$ cat config.mk
export PLATFORM = asap7
export DESIGN_NAME = add8u_arb4_flat
export DESIGN_NICKNAME = d
export VERILOG_FILES = /design/src/rtl/add8u_arb4_if.sv /design/src/rtl/add8u_arb4.sv /design/src/flat_wrapper.sv
export SDC_FILE = /design/constraint.sdc
export NUM_CORES = 1
export LEC_CHECK = 0
export ABC_AREA = 1
export BUFFER_PORTS_ARGS = -buffer_cell BUFx2_ASAP7_75t_R
export CAP_MARGIN = 20
export CORE_AREA = 1.5 1.5 11.6 11.8
export CORNER = BC
export DETAILED_ROUTE_END_ITERATION = 6
export DIE_AREA = 0 0 13.1 13.3
export PLACE_DENSITY = 0.67
export SLEW_MARGIN = 30
export SYNTH_ARGS = -nofsm -noshare
export SYNTH_HDL_FRONTEND = slang
export SYNTH_SLANG_ARGS = --single-unit
export TNS_END_PERCENT = 50
$ cat constraint.sdc
# times in ps, capacitances in fF
create_clock -name clk -period 270 [get_ports clk]
set_input_delay 40.5 -clock clk [delete_from_list [all_inputs] [get_ports clk]]
set_output_delay 40.5 -clock clk [all_outputs]
set_load 2 [all_outputs]
$ cat src/rtl/add8u_arb4_if.sv
// rtl/add8u_arb4_if.sv - request/response bundle for the shared approximate adder
interface add8u_arb4_if #(
    parameter int NREQ = 4,
    parameter int IDW  = $clog2(NREQ)
);
    logic [NREQ-1:0]   req_valid;
    logic [NREQ-1:0]   req_ready;
    logic [8*NREQ-1:0] req_a;
    logic [8*NREQ-1:0] req_b;
    logic              rsp_valid;
    logic              rsp_ready;
    logic [IDW-1:0]    rsp_id;
    logic [8:0]        rsp_sum;

    modport master (
        output req_valid, req_a, req_b, rsp_ready,
        input  req_ready, rsp_valid, rsp_id, rsp_sum
    );

    modport slave (
        input  req_valid, req_a, req_b, rsp_ready,
        output req_ready, rsp_valid, rsp_id, rsp_sum
    );
endinterface

$ cat src/rtl/add8u_arb4.sv
// rtl/add8u_arb4.sv - round-robin scheduler in front of one approximate add8u
// Optional error monitor enabled by defining ADD8U_ARB_STATS_EN.
module add8u_arb4 #(
    parameter int NREQ  = 4,
    parameter int IDW   = $clog2(NREQ),
    parameter int ACC_W = 20
) (
    input  logic             clk,
    input  logic             rst_n,
    add8u_arb4_if.slave      bus,
    input  logic             stat_clr,
    output logic [15:0]      stat_ops,
    output logic [3:0]       stat_err_max,
    output logic [ACC_W-1:0] stat_err_acc
);
    typedef enum logic [1:0] {IDLE, CALC, HOLD} state_t;

    state_t         state_q;
    logic [IDW-1:0] ptr_q, lat_id_q, rsp_id_q;
    logic [7:0]     lat_a_q, lat_b_q;
    logic [8:0]     rsp_sum_q;
    logic           rsp_valid_q;

    logic [IDW-1:0] scan_idx, grant_idx, ptr_d;
    logic           grant_found, accept_win, xfer;
    logic [7:0]     grant_a, grant_b;
    logic [8:0]     approx_sum;

    // Scan from the highest offset down so the nearest valid index to ptr wins.
    always_comb begin
        grant_found = 1'b0;
        grant_idx   = '0;
        scan_idx    = '0;
        for (int k = NREQ - 1; k >= 0; k--) begin
            scan_idx = IDW'((int'(ptr_q) + k) % NREQ);
            if (bus.req_valid[scan_idx]) begin
                grant_found = 1'b1;
                grant_idx   = scan_idx;
            end
        end
    end

    // rst_n gates the accept window so no grant is offered while held in reset.
    assign accept_win    = rst_n && ((state_q == IDLE) || ((state_q == HOLD) && bus.rsp_ready));
    assign xfer          = accept_win && grant_found;
    assign bus.req_ready = xfer ? (NREQ'(1) << grant_idx) : '0;
    assign grant_a       = bus.req_a[{grant_idx, 3'b000} +: 8];
    assign grant_b       = bus.req_b[{grant_idx, 3'b000} +: 8];
    assign ptr_d         = IDW'((int'(grant_idx) + 1) % NREQ);

    assign approx_sum[8:4] = {1'b0, lat_a_q[7:4]} + {1'b0, lat_b_q[7:4]}
                           + {4'b0000, lat_a_q[3] & lat_b_q[3]};
    assign approx_sum[3:0] = {1'b1, lat_b_q[2], lat_a_q[5], lat_a_q[7] ^ lat_b_q[7]};

    always_ff @(posedge clk or negedge rst_n) begin
        if (!rst_n) begin
            state_q     <= IDLE;
            ptr_q       <= '0;
            lat_id_q    <= '0;
            lat_a_q     <= '0;
            lat_b_q     <= '0;
            rsp_id_q    <= '0;
            rsp_sum_q   <= '0;
            rsp_valid_q <= 1'b0;
        end else begin
            if (xfer) begin
                lat_a_q  <= grant_a;
                lat_b_q  <= grant_b;
                lat_id_q <= grant_idx;
                ptr_q    <= ptr_d;
            end
            case (state_q)
                IDLE: if (xfer) state_q <= CALC;
                CALC: begin
                    rsp_sum_q   <= approx_sum;
                    rsp_id_q    <= lat_id_q;
                    rsp_valid_q <= 1'b1;
                    state_q     <= HOLD;
                end
                HOLD: if (bus.rsp_ready) begin
                    rsp_valid_q <= 1'b0;
                    state_q     <= xfer ? CALC : IDLE;
                end
                default: state_q <= IDLE;
            endcase
        end
    end

    assign bus.rsp_valid = rsp_valid_q;
    assign bus.rsp_id    = rsp_id_q;
    assign bus.rsp_sum   = rsp_sum_q;

`ifdef ADD8U_ARB_STATS_EN
    logic [8:0]     exact_sum, rsp_exact_q, err_raw;
    logic [3:0]     err_abs;
    logic           rsp_hs, unused_err_hi;
    logic [15:0]    ops_q;
    logic [3:0]     err_max_q;
    logic [ACC_W-1:0] acc_q;
    logic [ACC_W:0]   acc_sum;

    assign exact_sum = {1'b0, lat_a_q} + {1'b0, lat_b_q};
    assign err_raw   = (rsp_exact_q >= rsp_sum_q) ? (rsp_exact_q - rsp_sum_q)
                                                  : (rsp_sum_q - rsp_exact_q);
    // The approximation error never exceeds 11, so four bits carry it fully.
    assign err_abs       = err_raw[3:0];
    assign unused_err_hi = |err_raw[8:4];
    assign rsp_hs        = rsp_valid_q && bus.rsp_ready;
    assign acc_sum       = {1'b0, acc_q} + (ACC_W+1)'(err_abs);

    always_ff @(posedge clk or negedge rst_n) begin
        if (!rst_n) begin
            rsp_exact_q <= '0;
            ops_q       <= '0;
            err_max_q   <= '0;
            acc_q       <= '0;
        end else begin
            if (state_q == CALC) rsp_exact_q <= exact_sum;
            if (stat_clr) begin
                ops_q     <= '0;
                err_max_q <= '0;
                acc_q     <= '0;
            end else if (rsp_hs) begin
                ops_q     <= (ops_q == 16'hFFFF) ? ops_q : ops_q + 16'd1;
                err_max_q <= (err_abs > err_max_q) ? err_abs : err_max_q;
                acc_q     <= acc_sum[ACC_W] ? '1 : acc_sum[ACC_W-1:0];
            end
        end
    end

    assign stat_ops     = ops_q;
    assign stat_err_max = err_max_q;
    assign stat_err_acc = acc_q;
`else
    logic unused_stat_clr;
    assign unused_stat_clr = stat_clr;
    assign stat_ops        = '0;
    assign stat_err_max    = '0;
    assign stat_err_acc    = '0;
`endif
endmodule

$ cat src/flat_wrapper.sv
// flat-port wrapper written by rule: the top's interface ports become plain ports
module add8u_arb4_flat 
#(
    parameter int NREQ  = 4,
    parameter int IDW   = $clog2(NREQ),
    parameter int ACC_W = 20
)
  (clk, rst_n, stat_clr, stat_ops, stat_err_max, stat_err_acc, bus_req_valid, bus_req_a, bus_req_b, bus_rsp_ready, bus_req_ready, bus_rsp_valid, bus_rsp_id, bus_rsp_sum);
  add8u_arb4_if #(.NREQ(NREQ), .IDW(IDW)) bus_i ();
  input  logic clk;
  input  logic rst_n;
  input  logic stat_clr;
  output logic [15:0] stat_ops;
  output logic [3:0] stat_err_max;
  output logic [ACC_W-1:0] stat_err_acc;
  input wire logic [$bits(bus_i.req_valid)-1:0] bus_req_valid;
  input wire logic [$bits(bus_i.req_a)-1:0] bus_req_a;
  input wire logic [$bits(bus_i.req_b)-1:0] bus_req_b;
  input wire logic [$bits(bus_i.rsp_ready)-1:0] bus_rsp_ready;
  output wire logic [$bits(bus_i.req_ready)-1:0] bus_req_ready;
  output wire logic [$bits(bus_i.rsp_valid)-1:0] bus_rsp_valid;
  output wire logic [$bits(bus_i.rsp_id)-1:0] bus_rsp_id;
  output wire logic [$bits(bus_i.rsp_sum)-1:0] bus_rsp_sum;
  assign bus_i.req_valid = bus_req_valid;
  assign bus_i.req_a = bus_req_a;
  assign bus_i.req_b = bus_req_b;
  assign bus_i.rsp_ready = bus_rsp_ready;
  assign bus_req_ready = bus_i.req_ready;
  assign bus_rsp_valid = bus_i.rsp_valid;
  assign bus_rsp_id = bus_i.rsp_id;
  assign bus_rsp_sum = bus_i.rsp_sum;
  add8u_arb4 #(.NREQ(NREQ), .IDW(IDW), .ACC_W(ACC_W)) u_core (.clk(clk), .rst_n(rst_n), .bus(bus_i), .stat_clr(stat_clr), .stat_ops(stat_ops), .stat_err_max(stat_err_max), .stat_err_acc(stat_err_acc));
endmodule
; ---- After elaboration in Yosys (flattened, before gate mapping)
; Cells that the tools add are included.
[op_classes]
addsub = 6
order_cmp = 4
eq_ne = 4
shifts = 3
mux = 23
bitwise = 2
n_reduce_logical = 8
[ops]
columns = cell, n
row1 = variable part select 32 x 6 -> 8 bit, 2
row2 = "< comparator 2 x 3 -> 1 bit, second input constant", 4
row3 = two-way mux 2 bit, 6
row4 = two-way mux 1 bit, 10
row5 = binary-select mux 1 bit (select 2 bit), 4
row6 = case mux 2 bit (3 select lines), 1
row7 = adder 4 x 4 -> 5 bit, 1
row8 = adder 5 x 1 -> 5 bit, 1
row9 = "adder 2 x 1 -> 2 bit, second input constant", 2
row10 = "adder 2 bit, second input constant", 2
row11 = two-way mux 4 bit, 1
row12 = AND reduction 2 bit, 2
row13 = "left shift 1 x 2 -> 4 bit, first input constant", 1
row14 = logical AND 1 bit, 3
row15 = "equality test 2 x 1 -> 1 bit, second input constant", 1
row16 = "equality test 2 bit, second input constant", 1
row17 = zero test 2 bit, 1
row18 = "inequality test 2 x 1 -> 1 bit, second input constant", 1
row19 = "inequality test 2 bit, second input constant", 1
row20 = case mux 1 bit (2 select lines), 1
row21 = nonzero test 2 bit, 1
row22 = AND 1 bit, 1
row23 = logical OR 1 bit, 1
row24 = XOR 1 bit, 1
[totals]
reg_bits = 34
output_inout_bits = 56
elab_cells = 58

; ---- Longest topological paths before layout
; Gate-level depths: netlist of run 1.
[depth]
word_depth = 11
mapped_depth = 14
depth_no_buf = 12

; ---- Least setup slack after synthesis of run 1
; OpenSTA, ideal clock, no wires.
[synth_path]
path_type = register to output
from = reg u_core.ptr_q[0]
to = out bus_req_ready[3]
arrival_time_ps = 209.3
setup_slack_ps = 20.2
path_stages_with_launch = 12
path_cell_list = DFFASRHQNx1 BUFx6f BUFx12f NAND2x1 OAI21x1 NAND2x2 AND2x2 OAI21x1 NAND2x2 AND2x2 BUFx6f AND2x2
[synth_via]
elab_chain_len = 9
[synth_lines]
columns = element, line
row1 = from (decl), add8u_arb4.sv:19  ; logic [IDW-1:0] ptr_q, lat_id_q, rsp_id_q;
row2 = from (signal assigned), add8u_arb4.sv:70  ; ptr_q <= ptr_d;
row3 = adder 2 bit, add8u_arb4.sv:35  ; scan_idx = IDW'((int'(ptr_q) + k) % NREQ);
row4 = binary-select mux 1 bit (select 2 bit), add8u_arb4.sv:36  ; if (bus.req_valid[scan_idx]) begin
row5 = two-way mux 1 bit (implied by the code), add8u_arb4.sv:36
row6 = two-way mux 2 bit / two-way mux 1 bit (equally long branches) (4 in a row), add8u_arb4.sv:36
row7 = left shift 1 x 2 -> 4 bit / logical AND 1 bit (equally long branches), "add8u_arb4.sv:46, add8u_arb4.sv:45"
row8 = two-way mux 4 bit (*), add8u_arb4.sv:46  ; assign bus.req_ready = xfer ? (NREQ'(1) << grant_idx) : '0;
row9 = to (decl), flat_wrapper.sv:20  ; output wire logic [$bits(bus_i.req_ready)-1:0] bus_req_ready;
; Every way passes the cells marked *; elsewhere a longest branch is shown, timed or not. The select of a mux whose other input is x is not followed.

; ---- Worst setup path in the final report of run 1
; Same ends and word-level chain as after synthesis.

==> results of run 1 <==
[cells in the final DEF (no fill, tap or decap), drive strengths merged]
master     netlist  final
XOR2             1      1
NAND3           13     13
AND2            11     11
NOR3             1      1
OA21             3      3
AND3             1      1
OA211            1      1
BUF             51    110
DFFASRHQN       29     29
FA               3      3
AO21            16     16
NAND2           36     36
AND4             1      1
OR2              1      1
AOI21           40     40
NOR2            41     41
OR3              1      1
TIEHI            1     29
INV             66     67
OAI21           20     20
TIELO            1     40
[power groups by stage]
stage | Combinational, mW | Clock (mW) | Sequential [mW]
after detailed placement | 1.36 | 0 | 0.344
after global placement | 1.35 | 0 | 0.343
after global routing | 1.56 | 0.112 | 0.336
after floorplan | 1.18 | 0 | 0.332
final | 1.49 | 0.104 | 0.331
after CTS | 1.45 | 0.106 | 0.339
[path summary, 6_finish.rpt]
kind                                 startpoint                     to  slack, ps  cells after the start
setup / recovery                u_core.ptr_q[0]       bus_req_ready[3]        -16                     13
hold / removal                    bus_req_b[14]      u_core.lat_b_q[6]         17                      3
setup reg to reg                u_core.ptr_q[0]      u_core.lat_b_q[5]         13                     15
hold reg to reg            u_core.bus.rsp_valid   u_core.bus.rsp_valid         39                      1
max in group asynchronous                 rst_n      u_core.lat_a_q[6]        232                      2
min in group asynchronous                 rst_n  u_core.bus.rsp_sum[3]         19                      2
[stage by stage]
| stage | TNS [ps] | area (um^2) | setup slack, ps |
|---|---|---|---|
| after CTS | -104 | 49.3 | -30.0 |
| after floorplan | 0 | 42.2 | 20.2 |
| after global placement | -36.2 | 47.0 | -4.60 |
| after global routing | -88.9 | 49.9 | -25.4 |
| after detailed placement | -53.9 | 47.0 | -6.71 |
| final | -51.2 | 49.9 | -16.2 |
[flip-flops by register name (all words and copies together), names as in the netlist]
register and count:
u_core.bus.rsp_sum 9, u_core.lat_b_q 6, u_core.lat_a_q 5, u_core.bus.rsp_id 2, u_core.lat_id_q 2, u_core.ptr_q 2
u_core.state_q 2, u_core.bus.rsp_valid 1
[routing by layer]
metal | track usage (%) | share of wire (%) | vias up
M2 | 11.4 | 34 | 1442
M1 | - | - | 1170
M6 | 0 | 0 | 0
M5 | 3.70 | 10 | 0
M3 | 11.4 | 46 | 165
M4 | 2.23 | 9.7 | 80
M7 | 0 | 0 | -
[critical path, delay by kind of cell, from the launching register on]
family | cells | cell delay, ps
flops | 1 | 44
simple gates | 3 | 36
compound gates | 3 | 41
buf+inv | 7 | 84
[logic make-up (layout without fill, tap and decap cells)]
group	Yosys count	after routing	synth area share [%]
xor gates and xnor gates	1	1	0.408
other	2	69	0.223
AOI/OAI and AO/OA	80	80	22.5
adders and majority gates	3	3	1.56
and+or+nand+nor	106	106	28.6
DFF	29	29	28.0
buffers and inverters	117	177	18.7
[area by class of cell]
cell class,count,area (um^2)
Clock buffer,7,0.612
Clock inverter,1,0.0729
Fill cell,564,50.4
Inverter,66,3.13
Multi-Input combinational cell,190,21.2
Sequential cell,29,11.0
Tap cell,74,2.16
Tie cell,69,3.02
Timing Repair Buffer,103,8.69
[what timing repair did]
| item | 4_1_cts | 5_1_grt |
|---|---|---|
| pin swaps | 13 | 5 |
| endpoints found under the setup margin | 14 | 12 |
| resized for setup | 17 | 4 |
| cloned | 0 | 0 |
| setup buffers | 10 | 5 |
==> key figures, run 1 <==
Global routing
  – Largest net degree at the start of global routing: 30
  – Tot GR Track Use: 5.84%
  – First-pass GRT wire length: 1320 um
  – Vias in the first global route: just under 3000
  – Remaining Overflow, GRT: 0

Placement
  – # placed instances: 516
  – Final HPWL DP: 709 um
  – Final Wtd Congestion: 0.538
  – Input/output buffers: 66

Flow run
  – Max-cap viol count: 0

Pwr
  – Max VDD drop: 12.9 mV
  – Leakage: 25.9 nW
  – Sequential Power Share: 17.2%
  – Internal Power: 0.944 mW
  – Psw: 0.982 mW
  – Combinational Power Share: 77.4%
  – Clk pwr share: 5.4%
  – Sw Ratio: 51.0%
  – Pwr Total: 1.93 mW
  – Pwr dens: about 39000 nW/um^2

Run status
  – Status: finished with violations
  – Failing checks: setup timing

Timing
  – Setup WS post-layout: -16.2 ps
  – Tmin final: 286 ps
  – Final clock skew: between 3 and 4 ps
  – # setup viols final: 4
  – Fin. max-slew vios: 0
  – Actual slew at the worst max-slew pin: 78.6 ps
  – Final hold vios: 0
  – Final Cycle Share: 106%
  – Relative slew margins: about three quarters
  – WHS: 16.9 ps
  – RSZ-0062 raised after global routing: true
  – Max Fclk: 3.49 GHz

Synthesis
  – Synth Flop Type: DFFASRHQNx1
  – Mapped Area: roughly 39 um^2
  – Area leader, netlist: DFFASRHQNx1
  – Top-count cell post-synth: INVx1
  – Mapped Cells: 338
  – Synth cell count leaders: 60 x INVx1, 44 x BUFx2, 40 x AOI21x1, 34 x NOR2x1
  – Area contributors post-synth: DFFASRHQNx1 28%, AOI21x1 12%, BUFx2 8.2%, NOR2x1 7.6%, INVx1 6.7%
  – Synth Area per Inst: 0.116 um^2
  – Yosys warns: 1
  – Post-synthesis sequential area ratio: 28.0%
  – Share of the synthesized area in the top cell type: about 28%
  – Synthesis-stage register bit count: 29
  – Share of flip-flops with an asynchronous set or reset: 100%
  – Netlist cell types: 31

Worst setup path
  – Data required, critical path: 230 ps
  – Crit-path max cell delay: around 44 ps
  – Max stage delay cell, worst path: DFFASRHQNx1
  – Worst-path fanout max: 5
  – Critical Path End Type: output port
  – Crit path top cell by count: BUFx6f
  – Cell Chain, Critical Path: BUFx6f > BUFx6f > INVx4 > NAND2x2 > AOI21x1 > NOR2x2 > INVx2 > AO21x1 > AOI21x1 > BUFx6f > INVx8 > AND2x4 > BUFx6f
  – Crit path kind: reg2out
  – Critical path arrival: 246 ps
  – Crit start category: flip-flop

Routing
  – M3 WL post-DR: around 380 um
  – Vias: 2857
  – Wirelength per Cell: ~1.5 um
  – Routed WL: 814 um
  – ANT nets after route: 0
  – M2 wire length: 273 um
  – Routed vias/inst: 5.30
  – DRT iter0 DRCs: 48
  – DRC Markers: 0
  – M4 Wirelength: 79 um
  – Pre-Repair DR Iteration Count: 2

Layout
  – Fin cells: 539
  – NumNets Final: 539
  – Final Core Density: 49.8%
  – Ant diodes: 0
  – Area Overhead vs Synth: 27.1%
  – Fraction of layout cells with a size suffix above 1: 33.1%

Clock network
  – Num CTS Buffers: 5
  – Clock Latency Late Sink: 37 ps
  – CTS tree: done
  – Clock Path Buffers: 2
  – Root Buffer: BUFx2
  – CTS Hold Buffers Added: 0
  – Clk sinks: 29
  – H-tree depth: 2
  – Reg clk slew, reported paths: 22 ps

Floorplanning
  – Initial Util: a little under 40%
  – Core Area: 100 um^2
  – Die ar.: around 170 um^2
  – Die W: 13.1 um
  – # IOs: around 130
  – Row cnt: 37
  – Chip height: 13.3 um

Hold path
  – Hold Crit Class: in2reg
Power figures use the tool's default switching activity.
==> inputs of run 2 (changes only) <==
- ABC_AREA: 1 -> 0
- CORE_AREA: 1.5 1.5 11.6 11.8 -> 1.5 1.5 10.1 10.3
- DIE_AREA: 0 0 13.1 13.3 -> 0 0 11.6 11.8
- PLACE_DENSITY: 0.67 -> 0.72
- SLEW_MARGIN: 30 -> 10
==> run 2 against run 1 <==
  * The flow now finishes without violations
  * Flip-flop and latch count did not move
  * Synthesized cell count is 34% lower
  * Combinational power down 64%
  * Via count is 19% lower
  * Clock skew down 1.5 ps
  * Highest routed layer unchanged
==> key figures, run 2 <==
Run status
  – Status: finished, final reports clean

Floorplanning
  – Chip height: 11.8 um (-11%)
  – Initial Util: 38.3% (-0.81 points)
  – Core Area: 74.2 um^2 (-26%)
  – # IOs: 128 (unchanged)
  – Row cnt: 32 (-14%)
  – Die ar.: 137 um^2 (-21%)
  – Die W: 11.6 um (-11%)

Layout
  – Ant diodes: 0 (unchanged)
  – NumNets Final: 399 (-26%)
  – Commonest non-fill, non-tap cell in the layout: BUFx2
  – Fin cells: 388 (-28%)
  – Final instance area: 36.0 um^2 (-28%)
  – Max FFs per register: 9 (unchanged)
  – Area Overhead vs Synth: 26.5%
  – Most frequent cells in the layout: 72 x BUFx2, 40 x TIELOx1, 32 x INVx1, 29 x DFFASRHQNx1, 29 x TIEHIx1
  – Fraction of layout cells with a size suffix above 1: 38.9% (+5.8 points)

Hold path
  – Worst min-delay path startpoint: bus_req_a[13]
  – Hold Crit Class: in2reg
  – Hold worst-path end: u_core.lat_a_q[5]
  – Hold path cells: 2 (-1)

Worst setup path
  – Reg2Reg Depth: 6 (-9)
  – Crit start category: flip-flop
  – Max stage delay cell, worst path: DFFASRHQNx1
  – Critical path arrival: 221 ps (-24 ps)
  – FF-to-FF Start: u_core.ptr_q[1]
  – Crit-path max cell delay: 57 ps (+13 ps)
  – Worst setup path startpoint: u_core.ptr_q[0]
  – Data required, critical path: 230 ps (about the same)
  – Worst-path fanout max: 14 (+9)
  – Worst R2R End: u_core.lat_a_q[4]
  – Crit path kind: reg2out
  – Cell Chain, Critical Path: AND3x1 > AO221x1 > AO21x2 > OR2x2 > NOR2x1 > BUFx2
  – Critical Path End Type: output port
  – Flop2flop setup slack: 67 ps (+54 ps)

Global routing
  – Tot GR Track Use: 5.98% (+0.14 points)
  – First-pass GRT wire length: 1050 um (-21%)
  – Remaining Overflow, GRT: 0 (unchanged)
  – Vias in the first global route: 2145 (-27%)
  – Largest net degree at the start of global routing: 30 (unchanged)

Timing
  – Final Cycle Share: 96.9% (-9.1 points)
  – Total Neg Setup Slack: 0 ps (+51.2 ps)
  – # setup viols final: 0 (-4)
  – Tmin final: 262 ps (-24.5 ps)
  – Final clock skew: 2.18 ps (-1.54 ps)
  – Actual slew at the worst max-slew pin: 61.6 ps (-17.1 ps)
  – Fin. max-slew vios: 0 (unchanged)
  – Relative slew margins: 80.8% (+5.3 points)
  – Max Fclk: 3.82 GHz (+9.4%)
  – Setup WS post-layout: 8.26 ps (+24.5 ps)
  – RSZ-0062 raised after global routing: false
  – Final hold vios: 0 (unchanged)

Routing
  – Vias: 2314 (-19%)
  – DRC Markers: 0 (unchanged)
  – Routed WL: 677 um (-17%)
  – Routed vias/inst: 5.96 (+13%)
  – Pre-Repair DR Iteration Count: 3 (+1)
  – Wirelength per Cell: 1.74 um (+16%)
  – DRT iter0 DRCs: 48 (unchanged)
  – ANT nets after route: 0 (unchanged)

Clock network
  – Reg clk slew, reported paths: 19 ps (-2 ps)
  – Clock Path Buffers: 2 (unchanged)
  – H-tree depth: 2 (unchanged)
  – CTS Hold Buffers Added: 0 (unchanged)
  – Clk sinks: 29 (unchanged)
  – Clock Latency Late Sink: 36 ps (-2 ps)
  – Root Buffer: BUFx2
  – CTS tree: done
  – Num CTS Buffers: 5 (unchanged)

Synthesis
  – Top-count cell post-synth: BUFx2
  – Share of the synthesized area in the top cell type: 38.7% (+11 points)
  – Mapped Cells: 223 (-34%)
  – Synthesis-stage register bit count: 29 (unchanged)
  – Area leader, netlist: DFFASRHQNx1
  – Synth cell count leaders: 48 x BUFx2, 32 x INVx1, 29 x DFFASRHQNx1, 24 x AO21x1, 17 x OA211x2
  – Mapped Area: 28.4 um^2 (-28%)
  – Share of flip-flops with an asynchronous set or reset: 100% (unchanged)
  – Synth Flop Type: DFFASRHQNx1
  – Yosys warns: 1 (unchanged)
  – Area contributors post-synth: DFFASRHQNx1 39%, BUFx2 12%, AO21x1 7.4%, OA211x2 7.0%, INVx1 4.9%
  – Post-synthesis sequential area ratio: 38.7% (+11 points)
  – Netlist cell types: 27 (-13%)
  – Synth Area per Inst: 0.127 um^2 (+9.8%)

Placement
  – Final Wtd Congestion: 0.520 (-3.3%)
  – Placed Area: 35.2 um^2 (-25%)
  – Post-placement setup slack: 38.5 ps (+45.2 ps)
  – Final HPWL DP: 572 um (-19%)
  – # placed instances: 380 (-26%)
  – Input/output buffers: 66 (unchanged)

Pwr
  – Max VDD drop: 4.28 mV (-67%)
  – Leakage: 15.8 nW (-39%)
  – Pwr dens: 26400 nW/um^2 (-31%)

Flow run
  – Max-cap viol count: 0 (unchanged)
## run 2: cell types whose count changed after synthesis, sizes merged, moves of 8 or more
cell,delta
AO21,+8
AO221,+9
AOI21,-39
INV,-33
NAND2,-27
NAND3,-13
NOR2,-37
OA211,+16
OAI21,-17
## run 2: cell type report
class	instances	area (um^2)
repair buffers	75	5.60
multi-input cells	111	12.4
flip-flops and latches	29	11.0
fillers	423	38.2
inverters	33	1.49
well taps	64	1.87
tie cells	69	3.02
clock buffers	7	0.612
## run 2: repair_timing
action / in CTS / in global routing
gates resized for setup: 1 / 0
setup endpoints to repair: 1 / 1
setup buffers: 0 / 1
## run 2: worst max-delay path by stage
| stage | end | slack [ps] | depth (start not counted) |
|---|---|---|---|
| detailed placement | bus_req_ready[2] | 39 | 7 |
| finish | bus_req_ready[2] | 8 | 6 |
| CTS | bus_req_ready[0] | 4 | 6 |
| floorplan | bus_req_ready[3] | 48 | 5 |
| global placement | bus_req_ready[2] | 38 | 7 |
| global route | bus_req_ready[2] | 1 | 6 |
## run 2: stage by stage
stage	power (mW)	util, %	hold WS, ps
final	0.950	48.5	18.8
after global routing	0.990	48.5	16.2
after CTS	0.954	48.3	17.1
after detailed placement	0.859	47.5	40.4
after global placement	0.853	47.5	39.5
after floorplan	0.766	-	23.6
## run 2: critical path, delay by kind of cell (launching register included)
kind | cells | cell delay, ps
compound gates | 2 | 52
flops | 1 | 57
buf+inv | 1 | 16
simple gates | 3 | 56
## run 2: per-layer routing
metal | up-vias | global-route usage, % | routed length (um)
M7 | - | 0 | 0
M1 | 861 | - | -
M4 | 63 | 3.62 | 96
M5 | 0 | 3.64 | 72
M3 | 187 | 10.7 | 287
M2 | 1203 | 11.8 | 221
M6 | 0 | 0 | 0
## run 2: cell families after synthesis
family,share of synthesized area [%]
compound gates,30.2
xor+xnor,1.69
fa+ha+maj,3.08
buf+inv,17.5
flops,38.7
other cells,0.308
simple gates,8.56
## run 2: where the power goes
group | switching (mW) | internal (mW) | total (mW) | leakage, nW
registers | 0.0482 | 0.268 | 0.316 | 3.44
clock network | 0.0530 | 0.0461 | 0.0992 | 0.413
logic | 0.257 | 0.278 | 0.535 | 12.0
total | 0.358 | 0.592 | 0.950 | 15.8
